`src/rtl/muldiv_scheduler.sv`:
```
// muldiv_scheduler
// Two-port round-robin arbiter and sequencer in front of the MULDIV2 unit.
// Accepts one M-extension request at a time, issues it to the unit, waits
// the fixed multiply latency or the divider busy flag, then returns the
// captured result on the owning port's valid/ready response channel.
//
// Ports
//   clk, rstLow                      clock, async active-low reset
//   reqN_valid_i / reqN_ready_o      request handshake, N = 0 (execute), 1 (aux)
//   reqN_rs1_i, reqN_rs2_i           operands
//   reqN_funct3_i                    M-extension funct3
//   respN_valid_o / respN_ready_i    response handshake
//   respN_result_o                   captured result
//   md_rs1_o, md_rs2_o, md_funct3_o  operands/funct3 to MULDIV2 (registered)
//   md_start_o                       one-cycle start pulse to MULDIV2
//   md_busy_i, md_c_i                MULDIV2 busy flag and result
module muldiv_scheduler #(
  parameter int DATA_WIDTH = 32,
  parameter int MUL_LAT    = 1
) (
  input  logic                  clk,
  input  logic                  rstLow,
  input  logic                  req0_valid_i,
  output logic                  req0_ready_o,
  input  logic [DATA_WIDTH-1:0] req0_rs1_i,
  input  logic [DATA_WIDTH-1:0] req0_rs2_i,
  input  logic [2:0]            req0_funct3_i,
  input  logic                  req1_valid_i,
  output logic                  req1_ready_o,
  input  logic [DATA_WIDTH-1:0] req1_rs1_i,
  input  logic [DATA_WIDTH-1:0] req1_rs2_i,
  input  logic [2:0]            req1_funct3_i,
  output logic                  resp0_valid_o,
  input  logic                  resp0_ready_i,
  output logic [DATA_WIDTH-1:0] resp0_result_o,
  output logic                  resp1_valid_o,
  input  logic                  resp1_ready_i,
  output logic [DATA_WIDTH-1:0] resp1_result_o,
  output logic [DATA_WIDTH-1:0] md_rs1_o,
  output logic [DATA_WIDTH-1:0] md_rs2_o,
  output logic [2:0]            md_funct3_o,
  output logic                  md_start_o,
  input  logic                  md_busy_i,
  input  logic [DATA_WIDTH-1:0] md_c_i
);

  typedef enum logic [1:0] {IDLE, ISSUE, WAIT, RESP} state_t;

  localparam logic [2:0] LAT_INIT = (MUL_LAT == 0) ? 3'd0 : 3'(MUL_LAT - 1);

  state_t                r_state, w_next;
  logic [DATA_WIDTH-1:0] r_rs1, r_rs2, r_result;
  logic [2:0]            r_funct3, r_lat_cnt;
  logic                  r_owner, r_last;
  logic                  w_grant0, w_grant1;
  logic                  w_accept, w_capture, w_load_lat, w_dec_lat;

  // r_last = 1 means port 1 was granted last, so port 0 wins a tie.
  // Ready is masked by rstLow so it drops in the same cycle reset asserts.
  assign w_grant0 = rstLow & req0_valid_i & (~req1_valid_i | r_last);
  assign w_grant1 = rstLow & req1_valid_i & ~w_grant0;

  always_ff @(posedge clk or negedge rstLow) begin
    if (!rstLow) r_state <= IDLE;
    else         r_state <= w_next;
  end

  always_comb begin
    w_next        = r_state;
    w_accept      = 1'b0;
    w_capture     = 1'b0;
    w_load_lat    = 1'b0;
    w_dec_lat     = 1'b0;
    req0_ready_o  = 1'b0;
    req1_ready_o  = 1'b0;
    md_start_o    = 1'b0;
    resp0_valid_o = 1'b0;
    resp1_valid_o = 1'b0;
    case (r_state)
      IDLE: begin
        req0_ready_o = w_grant0;
        req1_ready_o = w_grant1;
        if (w_grant0 | w_grant1) begin
          w_accept = 1'b1;
          w_next   = ISSUE;
        end
      end
      ISSUE: begin
        md_start_o = 1'b1;
        if (!r_funct3[2]) begin
          if (MUL_LAT == 0) begin
            w_capture = 1'b1;
            w_next    = RESP;
          end else begin
            w_load_lat = 1'b1;
            w_next     = WAIT;
          end
        end else if (!md_busy_i) begin
          // divide resolved in the start cycle (special case or remainder shortcut)
          w_capture = 1'b1;
          w_next    = RESP;
        end else begin
          w_next = WAIT;
        end
      end
      WAIT: begin
        if (!r_funct3[2]) begin
          if (r_lat_cnt == 3'd0) begin
            w_capture = 1'b1;
            w_next    = RESP;
          end else begin
            w_dec_lat = 1'b1;
          end
        end else if (!md_busy_i) begin
          w_capture = 1'b1;
          w_next    = RESP;
        end
      end
      RESP: begin
        resp0_valid_o = ~r_owner;
        resp1_valid_o = r_owner;
        if (r_owner ? resp1_ready_i : resp0_ready_i) w_next = IDLE;
      end
      default: w_next = IDLE;
    endcase
  end

  // Operand registers only move on acceptance so the unit's
  // quotient-then-remainder shortcut survives idle periods.
  always_ff @(posedge clk or negedge rstLow) begin
    if (!rstLow) begin
      r_rs1     <= '0;
      r_rs2     <= '0;
      r_funct3  <= '0;
      r_owner   <= 1'b0;
      r_last    <= 1'b1;
      r_lat_cnt <= '0;
      r_result  <= '0;
    end else begin
      if (w_accept) begin
        r_rs1    <= w_grant0 ? req0_rs1_i    : req1_rs1_i;
        r_rs2    <= w_grant0 ? req0_rs2_i    : req1_rs2_i;
        r_funct3 <= w_grant0 ? req0_funct3_i : req1_funct3_i;
        r_owner  <= w_grant1;
        r_last   <= w_grant1;
      end
      if (w_load_lat)     r_lat_cnt <= LAT_INIT;
      else if (w_dec_lat) r_lat_cnt <= r_lat_cnt - 3'd1;
      if (w_capture)      r_result  <= md_c_i;
    end
  end

  assign md_rs1_o       = r_rs1;
  assign md_rs2_o       = r_rs2;
  assign md_funct3_o    = r_funct3;
  assign resp0_result_o = r_result;
  assign resp1_result_o = r_result;

endmodule
```
`config.mk`:
```
export PLATFORM = ihp-sg13g2
export DESIGN_NAME = muldiv_scheduler
export DESIGN_NICKNAME = d
export VERILOG_FILES = /design/src/rtl/muldiv_scheduler.sv
export SDC_FILE = /design/constraint.sdc
export NUM_CORES = 1
export LEC_CHECK = 0
export ABC_CLOCK_PERIOD_IN_PS = 1100
export BUFFER_PORTS_ARGS = -buffer_cell sg13g2_buf_4
export CORE_UTILIZATION = 25
export CTS_BUF_LIST = sg13g2_buf_2 sg13g2_buf_4 sg13g2_buf_8
export DETAILED_ROUTE_END_ITERATION = 8
export GPL_TIMING_DRIVEN = 0
export PLACE_DENSITY = 0.63
export SLEW_MARGIN = 10
export SYNTH_ARGS = -nofsm -noshare
export SYNTH_HDL_FRONTEND = slang
export SYNTH_SLANG_ARGS = --single-unit
```
`constraint.sdc`:
```
create_clock -name clk -period 1.1 [get_ports clk]
set_input_delay 0.22 -clock clk [delete_from_list [all_inputs] [get_ports clk]]
set_output_delay 0.22 -clock clk [all_outputs]
set_load 0.05 [all_outputs]
```
==> parameters.txt, run 1 <==
Parameter                              Value

Outcome
  Outcome    complete, but fails checks
  Violations in the final reports    fanout limit, setup timing

Die
  Total die area    52000 µm²
  Die Span Y    between 200 and 250 µm
  Number of tapcells    0
  Number of rows in the core area    50
  Total I/O pin count    between 300 and 400
  Initial core utilization    25.6%
  Die width    about 230 µm
  Placeable core region    about 36000 µm²

Timing
  Final critical delay including setup and external delays    between 1 and 1.5 ns
  Pins over their fanout limit    1
  Max-slew violation total from the final report    0
  Setup repair after global routing missed its margin    true
  Final setup violation count    64
  Period Utilization, post-route    106%
  Final hold viol count    0
  Relative slew slack    roughly nine tenths
  Tightest Pin Transition    ~0.24 ns
  Max Fclk    ~0.85 GHz
  Crit path setup slack, layout    -0.0704 ns
  Fin Clk Skew    around 0.0041 ns
  Fin Setup TNS    -2.89 ns

Routing
  Metal3 routed WL    roughly 13 mm
  Number of vias in the routed layout    ~4000
  Number of optimization iterations in the first detailed-route pass    4
  Via-per-instance ratio    ~5.1
  Antenna violation net count after detailed routing    0
  Detailed-route wire length per cell    roughly 34 µm
  Routed length on Metal2    between 10 and 15 mm
  Metal4 wire len    about 63 µm
  Count of routing violations after the opening detailed-route iteration    roughly 120
  Total routed wirelength    about 26 mm
  Remaining design rule violation count    0

Worst setup path
  Worst-path cell with the longest stage delay    sg13g2_dfrbpq_1
  Type of the worst setup path    reg -> reg
  CP arrival    between 1 and 1.5 ns
  Dominant cell type by count on the critical path    sg13g2_buf_16
  Sum of buffers and inverters on the critical path    6
  Kind of end point of the critical path    flip-flop
  Data required time at the worst endpoint    between 1 and 1.5 ns
  Maximum fanout along the worst path    8
  Longest individual stage delay on the worst path    0.18 ns
  Largest delay contributor family on the critical path    buffers and inverters
  Worst Setup Start Kind    flip-flop
  Cells traversed along the worst timing path    buf_8 > nor2_2 > and2_2 > o21ai_1 > buf_4 > buf_16 > buf_16 > buf_16 > buf_16 > mux2_1

Finish
  Commonest non-fill, non-tap cell in the layout    sg13g2_buf_4
  Net total in the final layout    ~940
  Total area of multi-input combinational cells    3440 µm²
  Antenna cells    0
  Final Instance Area    about 16000 µm²
  Commonest cells after routing, fill and taps aside    sg13g2_buf_4 (310), sg13g2_mux2_1 (166), sg13g2_dfrbpq_1 (104), sg13g2_buf_1 (68), sg13g2_buf_8 (36)
  Fill cell instance count of the final layout    approximately 2100
  Layout cell share with drive strength beyond 1    between 50% and 60%
  Layout overhead on the synthesized area    70.3%
  Footprint of the flip-flops and latches    a little over 5000 µm²

Synth
  Avg Cell Area, Syn    24.9 µm²
  Yosys warning count    1
  Gate count of the mapped netlist    roughly 370
  Seq/Total Area, Yosys    55.8%
  Post-Synthesis Cell Area    9310 µm²
  Nets in the synthesized netlist    around 550
  Synth cell types    20
  Number of flip-flops and latches in the synthesized netlist    about 110

Placed design
  Last weighted congestion value of the routability-driven placer    0.580
  HPWL after detailed placement    roughly 22 mm
  Cell Area, Placed    14000 µm²
  Count of buffers inserted at the top-level ports    a little over 300

Global routing
  Remaining Overflow, GRT    0
  Aggregate global-route resource usage    6.76%
  Number of global-route vias before repair    about 4700
  Number of antenna violations at the first check in global routing    0
  Wire length of the first global-routing pass    38.1 mm
  Pin count of the biggest net entering global routing    17

Power
  Areal power density over the cells    1390 nW/µm²
  Peak supply drop    about 14 mV
  Leakage component of the power    ~1500 nW

CTS
  Total number of clock tree sinks    between 100 and 150
  Number of H-tree levels    4
  Clock root buffer    sg13g2_buf_8
  Num CTS Buffers    17
  Clock transition at the registers of the reported paths    approximately 0.040 ns
  CTS tree    done
  Insertion delay to the later sink of the worst-skew pair    0.24 ns
  Clock Path Buffers    2
  CTS Hold Bufs    0

Min path
  Hold Crit Class    in -> async

Flow run
  Maxcap violations    0
[sequential cells by signal (all words and copies together), names as in the netlist]
register	cells
md_rs2_o	32
r_owner	1
r_lat_cnt	3
r_last	1
md_funct3_o	3
resp0_result_o	32
r_state	2
md_rs1_o	32
[metal layers]
| layer | vias to the layer above | share of wire, % | global-route usage [%] |
|---|---|---|---|
| Metal5 | - | 0 | 0 |
| Metal4 | 0 | 0.24 | 0 |
| Metal3 | 20 | 48 | 11.7 |
| Metal2 | 1774 | 52 | 15.7 |
| Metal1 | 2183 | - | - |
[worst register-to-register path, delay by kind of cell, from the launching register on]
| family | cells | stage delay [ns] |
|---|---|---|
| simple gates | 2 | 0.19 |
| compound gates | 1 | 0.06 |
| buf+inv | 6 | 0.50 |
| mux | 1 | 0.13 |
| flops | 1 | 0.18 |
[final timing paths]
path                            slack, ns                 end  depth (start not counted)          from
worst max-delay path                -0.07        md_rs2_o[13]                         10    r_state[1]
max in group asynchronous            0.16        md_rs1_o[25]                          5        rstLow
min in group clk                     0.17  resp0_result_o[11]                          2    md_c_i[11]
worst min-delay path                 0.16        md_rs1_o[31]                          1        rstLow
worst min register to register       0.31        r_lat_cnt[2]                          2  r_lat_cnt[2]
worst max register to register      -0.07        md_rs2_o[13]                         10    r_state[1]
[synth_stat cells (all sizes together)]
| cell type | number | area [µm²] |
|---|---|---|
| inv | 4 | 21.8 |
| nand3 | 1 | 9.07 |
| nand2 | 5 | 36.3 |
| and2 | 4 | 38.1 |
| nor2 | 9 | 72.6 |
| mux2 | 166 | 3010 |
| nor4 | 3 | 32.7 |
| buf | 54 | 691 |
| o21ai | 8 | 72.6 |
| a22oi | 1 | 10.8 |
| a21oi | 8 | 72.6 |
| dfrbpq | 106 | 5190 |
| nor2b | 5 | 49.0 |
[through the flow]
stage	setup WS (ns)	power [mW]	std cells	utilization, %	hold WS, ns
final	-0.0704	22.1	782	43.6	0.162
after global routing	-0.141	23.0	782	43.6	0.138
after CTS	-0.206	22.1	772	42.8	0.149
after detailed placement	-1.33	19.0	717	38.6	0.299
after global placement	-1.07	18.9	682	37.9	0.284
after floorplan	-0.0977	14.8	374	-	0.272
[report_power, final]
part / switching [mW] / total [mW] / internal [mW]
clock network: 1.03 / 2.33 / 1.30
logic: 5.97 / 11.3 / 5.30
registers: 0.727 / 8.50 / 7.78
total: 7.72 / 22.1 / 14.4
[repair_timing]
item / 4_1_cts / 5_1_grt
resized for setup: 90 / 27
endpoints found under the setup margin: 109 / 104
gates cloned: 0 / 0
pin swaps: 4 / 4
setup buffers: 24 / 12
[logic make-up (layout without fill, tap and decap cells)]
group,Yosys count,count (layout),synth area share [%]
muxes,166,166,32.3
DFF,106,106,55.8
buffers and inverters,58,466,7.66
and+or+nand+nor,27,27,2.55
AOI/OAI and AO/OA,17,17,1.68
[area by class of cell]
cell class | instances | share of cell area, %
inverter | 4 | 0.137
clock inverter | 6 | 0.206
buffer | 54 | 6.12
timing repair buffer | 376 | 36.0
multi-input combinational | 210 | 21.7
sequential | 106 | 32.8
clock buffer | 26 | 3.04
Power figures use the tool's default switching activity.
==> run 2, diff against run 1 <==
CTS_BUF_LIST = sg13g2_buf_4   (was sg13g2_buf_2 sg13g2_buf_4 sg13g2_buf_8)
GPL_ROUTABILITY_DRIVEN = 0   (was default)
==> run 2 against run 1 <==
Net effect:
- the flow still finishes with violations (fanout limit, setup timing)
- setup slack worse by 0.087 ns
- combinational power about the same
- die area unchanged
- via count is 0.30% lower
- power shrank 3.4%
- non-clock buffer count shrank 3
- sequential power about the same
- utilization fell by 0.63 points
- sequential cell count unchanged
- critical path type unchanged
==> parameters.txt, run 2 (same netlist as run 1, synthesis figures left out) <==
Parameter                              Value

CTS
  Insertion delay to the later sink of the worst-skew pair    0.31 ns (+0.07 ns)
  Number of H-tree levels    4 (unchanged)
  Total number of clock tree sinks    106 (unchanged)
  Num CTS Buffers    17 (unchanged)
  Clock root buffer    sg13g2_buf_4
  Clock transition at the registers of the reported paths    0.06 ns (+0.02 ns)
  Clock Path Buffers    2 (unchanged)
  CTS Hold Bufs    0 (unchanged)
  CTS tree    done

Worst setup path
  Startpoint of the worst-slack reg-to-reg timing path    r_state[1]
  Data required time at the worst endpoint    1.30 ns (+0.08 ns)
  Kind of end point of the critical path    flip-flop
  Dominant cell type by count on the critical path    sg13g2_buf_16
  Type of the worst setup path    reg -> reg
  Worst-path cell with the longest stage delay    sg13g2_dfrbpq_1
  Longest individual stage delay on the worst path    0.20 ns (+0.02 ns)
  Cells traversed along the worst timing path    buf_8 > nor2_2 > and2_2 > buf_2 > o21ai_1 > buf_4 > buf_8 > buf_16 > buf_16 > buf_16 > mux2_1
  Worst Setup Start Kind    flip-flop
  Maximum fanout along the worst path    8 (unchanged)
  CP arrival    1.45 ns (+0.16 ns)
  First element of the critical path    r_state[1]

Min path
  Worst hold start    md_c_i[3]
  Hold Crit Class    in -> reg

Finish
  Layout cell share with drive strength beyond 1    51.0% (-0.44 points)
  Commonest cells after routing, fill and taps aside    sg13g2_buf_4 (325), sg13g2_mux2_1 (166), sg13g2_dfrbpq_1 (103), sg13g2_buf_1 (64), sg13g2_buf_16 (25)
  Finished Layout Cells    779 (-0.38%)
  Fill cell instance count of the final layout    2146 (+0.23%)
  Layout overhead on the synthesized area    67.8%
  Antenna cells    0 (unchanged)
  Final Instance Area    15600 µm² (-1.5%)
  Final core utilization    42.9% (-0.63 points)
  Net total in the final layout    939 (-0.32%)
  Commonest non-fill, non-tap cell in the layout    sg13g2_buf_4

Global routing
  Wire length of the first global-routing pass    37.9 mm (-0.36%)
  Pin count of the biggest net entering global routing    17 (unchanged)
  Aggregate global-route resource usage    6.75% (-0.019 points)
  Remaining Overflow, GRT    0 (unchanged)
  Number of antenna violations at the first check in global routing    0 (unchanged)
  Number of global-route vias before repair    4667 (-0.24%)

Power
  Design internal power    13.7 mW (-4.8%)
  Net switching power    7.65 mW (-0.88%)
  Clock network power share    7.3% (-3.3 points)
  Peak supply drop    20.5 mV (+43%)
  Leakage component of the power    1460 nW (+0.54%)
  Areal power density over the cells    1370 nW/µm² (-2.0%)
  Reg power frac    39.8% (+1.3 points)
  Net switching fraction of the power    35.9% (+0.93 points)
  Comb power frac    52.9% (+1.9 points)

Timing
  Setup repair after global routing missed its margin    true
  Max-slew violation total from the final report    0 (unchanged)
  Fin Clk Skew    0.0118 ns (+0.00766 ns)
  Relative slew slack    90.4% (about the same)
  Pins over their fanout limit    1 (unchanged)
  Final setup violation count    92 (+44%)
  Final hold viol count    0 (unchanged)
  Max Fclk    0.795 GHz (-6.9%)
  Crit path setup slack, layout    -0.157 ns (-0.0868 ns)
  Tightest Pin Transition    0.242 ns (+0.000712 ns)
  Final critical delay including setup and external delays    1.26 ns (+0.0868 ns)
  Period Utilization, post-route    114% (+7.9 points)

Flow run
  Maxcap violations    0 (unchanged)

Outcome
  Violations in the final reports    fanout limit, setup timing
  Outcome    complete, but fails checks

Routing
  Number of vias in the routed layout    3965 (-0.30%)
  Count of routing violations after the opening detailed-route iteration    136 (+15%)
  Remaining design rule violation count    0 (unchanged)
  Total routed wirelength    26.5 mm (about the same)
  Number of optimization iterations in the first detailed-route pass    4 (unchanged)
  Detailed-route wire length per cell    34.0 µm (+0.32%)
  Antenna violation net count after detailed routing    0 (unchanged)
  Via-per-instance ratio    5.09 (about the same)

Die
  Total I/O pin count    309 (unchanged)
  Die width    228 µm (unchanged)
  Number of tapcells    0 (unchanged)
  Initial core utilization    25.6% (unchanged)
  Number of rows in the core area    50 (unchanged)
  Total die area    52000 µm² (unchanged)
  Die Span Y    228 µm (unchanged)
  Placeable core region    36400 µm² (unchanged)

Placed design
  Count of buffers inserted at the top-level ports    308 (unchanged)
  Placed Cells incl. Taps    717 (unchanged)
  HPWL after detailed placement    22.0 mm (unchanged)
  Cell Area, Placed    14000 µm² (unchanged)
-- run 2: power groups by stage --
stage / clock, mW / combinational [mW] / sequential [mW]
floorplan: 0 / 3.57 / 11.3
global placement: 0 / 10.3 / 8.56
detailed placement: 0 / 10.4 / 8.56
CTS: 1.63 / 11.1 / 8.51
global route: 1.78 / 11.8 / 8.68
finish: 1.55 / 11.3 / 8.49
-- run 2: cell type report --
type                            count  area (µm²)  area share [%]
Clock inverter                     15        81.6           0.523
Buffer                             52         867            5.55
Sequential cell                   106        5200            33.3
Clock buffer                       17         247            1.58
Timing Repair Buffer              375        5760            36.9
Inverter                            4        21.8           0.139
Multi-Input combinational cell    210        3440            22.0
-- run 2: path summary, 6_finish.rpt --
kind                       slack (ns)  depth (start not counted)           endpoint
setup reg to reg                -0.16                         11       md_rs2_o[13]
min in group asynchronous        0.13                          1       md_rs1_o[31]
max in group asynchronous        0.25                          4       md_rs2_o[31]
hold reg to reg                  0.32                          2       r_lat_cnt[2]
setup / recovery                -0.16                         11       md_rs2_o[13]
hold / removal                   0.09                          2  resp0_result_o[3]
-- run 2: metal layers --
layer   GRT usage, %  vias up  wire length (µm)
Metal3          11.6       12             12700
Metal1             -     2178                 -
Metal2          15.7     1775             13700
Metal5             0        -                 0
Metal4             0        0                49
-- run 2: critical path: cells and delay by family, from the launching register on --
kind	cells	cell delay [ns]
AO/OA/AOI/OAI	1	0.06
AND/OR/NAND/NOR	2	0.19
flip-flops	1	0.20
multiplexers	1	0.13
buffers and inverters	7	0.58
-- run 2: through the flow --
stage | hold WS [ns] | power [mW] | setup WS, ns | TNS (ns)
2_1_floorplan | 0.272 | 14.8 | -0.0977 | -2.94
3_3_place_gp | 0.284 | 18.9 | -1.07 | -75.18
3_5_place_dp | 0.299 | 19.0 | -1.33 | -83.67
4_1_cts | 0.0647 | 21.2 | -0.303 | -7.83
5_1_grt | 0.0189 | 22.2 | -0.243 | -13.71
6_report | 0.0910 | 21.3 | -0.157 | -7.07
-- run 2: repair_timing --
item,in CTS,in global routing
endpoints found under the setup margin,113,97
gates cloned,0,0
pin swaps,6,8
resized for setup,94,35
setup buffers,22,15
==> run 3, diff against run 2 <==
ABC_AREA = 0   (was default)
CORE_UTILIZATION = 43   (was 25)
PLACE_DENSITY = 0.92   (was 0.63)
==> run 3 against run 2 <==
Net effect:
- critical path type unchanged
- critical endpoint is now r_lat_cnt[1]
- hold slack improved by 0.021 ns
- the flow still finishes with violations (fanout limit, setup timing)
- sequential power grew 0.8%
- die area decreased by 36%
- register-to-register slack barely moved
==> parameters.txt, run 3 (same netlist as run 1, synthesis figures left out) <==
Parameter                              Value

Outcome
  Outcome    complete, but fails checks
  Violations in the final reports    fanout limit, setup timing

Routing
  Via-per-instance ratio    5.22 (+2.5%)
  Metal3 routed WL    11.4 mm (-10%)
  Number of vias in the routed layout    4170 (+5.2%)
  Remaining design rule violation count    0 (unchanged)
  Metal4 wire len    289 µm (+490%)
  Antenna violation net count after detailed routing    0 (unchanged)
  Total routed wirelength    26.6 mm (+0.48%)
  Detailed-route wire length per cell    33.3 µm (-2.0%)
  Routed length on Metal2    14.9 mm (+8.1%)
  Count of routing violations after the opening detailed-route iteration    202 (+49%)
  Number of optimization iterations in the first detailed-route pass    4 (unchanged)

Power
  Peak supply drop    40.9 mV (+99%)
  Design internal power    13.8 mW (+0.83%)
  Comb power frac    53.4% (+0.5 points)
  Net switching fraction of the power    36.1% (+0.23 points)
  Areal power density over the cells    1360 nW/µm² (-0.35%)
  Clock network power share    6.9% (-0.4 points)
  Reg power frac    39.7% (about the same)
  Leakage component of the power    520 nW (-64%)
  Total power of the final layout    21.6 mW (+1.2%)
  Net switching power    7.79 mW (+1.8%)

Global routing
  Number of antenna violations at the first check in global routing    0 (unchanged)
  Metal4 Use GR    0% (unchanged)
  Pin count of the biggest net entering global routing    17 (unchanged)
  Aggregate global-route resource usage    10.3% (+3.6 points)
  Wire length of the first global-routing pass    37.8 mm (-0.43%)
  Highest-utilization routing layer at the global route stage    Metal2
  Metal2 Use GR    26.3% (+11 points)
  Metal3 demand-to-capacity share in global routing    16.2% (+4.5 points)
  Number of global-route vias before repair    4606 (-1.3%)
  Remaining Overflow, GRT    0 (unchanged)

Finish
  Antenna cells    0 (unchanged)
  Total area of multi-input combinational cells    3470 µm² (+0.74%)
  Layout overhead on the synthesized area    70.4%
  Commonest non-fill, non-tap cell in the layout    sg13g2_buf_4
  Layout cell share with drive strength beyond 1    51.1% (+0.10 points)
  Footprint of the flip-flops and latches    5200 µm² (about the same)
  Finished Layout Cells    799 (+2.6%)
  Net total in the final layout    959 (+2.1%)
  Commonest cells after routing, fill and taps aside    sg13g2_buf_4 (322), sg13g2_mux2_1 (166), sg13g2_dfrbpq_1 (102), sg13g2_buf_1 (78)
  Fill cell instance count of the final layout    805 (-62%)

CTS
  Clock root buffer    sg13g2_buf_4
  Number of H-tree levels    4 (unchanged)
  CTS Hold Bufs    0 (unchanged)
  CTS tree    done
  Clock transition at the registers of the reported paths    0.06 ns (about the same)
  Num CTS Buffers    17 (unchanged)
  Clock Path Buffers    2 (unchanged)
  Insertion delay to the later sink of the worst-skew pair    0.30 ns (about the same)
  Total number of clock tree sinks    106 (unchanged)

Timing
  Setup repair after global routing missed its margin    true
  Max-slew violation total from the final report    0 (unchanged)
  Period Utilization, post-route    114% (-0.47 points)
  Fin Clk Skew    0.0104 ns (-0.00136 ns)
  Max Fclk    0.799 GHz (+0.41%)
  Final hold viol count    0 (unchanged)
  Tightest Pin Transition    0.242 ns (+0.000537 ns)
  Final critical delay including setup and external delays    1.25 ns (-0.00514 ns)
  Crit path setup slack, layout    -0.152 ns (+0.00514 ns)
  Relative slew slack    90.3% (about the same)
  Final setup violation count    97 (+5.4%)
  Pins over their fanout limit    1 (unchanged)

Worst setup path
  Maximum fanout along the worst path    5 (-3)
  Type of the worst setup path    reg -> reg
  Worst Setup Start Kind    flip-flop
  CP arrival    1.43 ns (-0.02 ns)
  Data required time at the worst endpoint    1.28 ns (-0.02 ns)
  Kind of end point of the critical path    flip-flop

Die
  Number of tapcells    0 (unchanged)
  Die Span Y    182 µm (-20%)
  Placeable core region    21100 µm² (-42%)
  Total I/O pin count    309 (unchanged)
  Initial core utilization    44.1% (+19 points)
  Total die area    33200 µm² (-36%)
  Die width    182 µm (-20%)
  Number of rows in the core area    38 (-24%)

Flow run
  Maxcap violations    0 (unchanged)

Placed design
  Placed Cells incl. Taps    717 (unchanged)
  Count of buffers inserted at the top-level ports    308 (unchanged)
  HPWL after detailed placement    21.4 mm (-2.7%)

Min path
  Hold Crit Class    in -> reg
-- run 3: cell count changes in the layout (fill, tap and decap cells not counted), moves of 2 or more --
cell,previous run,this run
sg13g2_buf_2,10,14
sg13g2_a21oi_2,2,4
sg13g2_buf_4,325,322
sg13g2_buf_8,20,25
sg13g2_buf_1,64,78
sg13g2_a21oi_1,6,4
-- run 3: metrics by stage --
stage / hold WS (ns) / setup WS, ns / util [%] / cell area (µm²) / TNS (ns)
2_1_floorplan: 0.272 / -0.0977 / - / 9320 / -2.94
3_3_place_gp: 0.282 / -0.935 / 65.4 / 13800 / -55.84
3_5_place_dp: 0.303 / -1.14 / 66.6 / 14000 / -72.37
4_1_cts: 0.0999 / -0.252 / 73.2 / 15400 / -10.95
5_1_grt: 0.0719 / -0.240 / 75.2 / 15900 / -14.70
6_report: 0.112 / -0.152 / 75.2 / 15900 / -8.38
-- run 3: worst max-delay path, cell delays in order (launching register included) --
cell	delay, ns
sg13g2_dfrbpq_2	0.23
sg13g2_buf_1	0.08
sg13g2_buf_1	0.07
sg13g2_buf_1	0.06
sg13g2_buf_1	0.07
sg13g2_buf_1	0.08
sg13g2_buf_1	0.07
sg13g2_buf_1	0.06
sg13g2_buf_1	0.08
sg13g2_o21ai_1	0.11
sg13g2_inv_1	0.05
sg13g2_o21ai_1	0.11
sg13g2_o21ai_1	0.07
-- run 3: metal layers --
metal   part of all wire (%)  vias up
Metal5                  0.32        -
Metal4                   1.1        2
Metal3                    43       40
Metal2                    56     1910
Metal1                     -     2218
-- run 3: power groups by stage --
stage          logic (mW)  clock network (mW)  registers (mW)
2_1_floorplan        3.57                   0            11.3
3_3_place_gp         10.2                   0            8.53
3_5_place_dp         10.4                   0            8.60
4_1_cts              11.3                1.51            8.55
5_1_grt              12.0                1.65            8.73
6_report             11.5                1.49            8.56
-- run 3: worst paths after layout --
kind	cells after the start	slack (ns)	end	startpoint
max	12	-0.15	r_lat_cnt[1]	r_state[0]
min	2	0.11	resp0_result_o[9]	md_c_i[9]
max reg2reg	12	-0.15	r_lat_cnt[1]	r_state[0]
min reg2reg	1	0.32	md_rs2_o[16]	md_rs2_o[16]
max in group asynchronous	5	0.10	md_rs1_o[21]	rstLow
min in group asynchronous	3	0.25	md_funct3_o[2]	rstLow
-- run 3: repair_timing --
action                                  4_1_cts  5_1_grt
endpoints found under the setup margin      111      112
resized for setup                           104       51
setup buffers                                33       29
pin swaps                                     7        8
-- run 3: cell type report --
type | instances | area share, %
Multi-Input combinational cell | 210 | 21.9
Clock buffer | 17 | 1.56
Buffer | 47 | 4.37
Sequential cell | 106 | 32.8
Timing Repair Buffer | 400 | 38.8
Clock inverter | 15 | 0.515
Inverter | 4 | 0.137
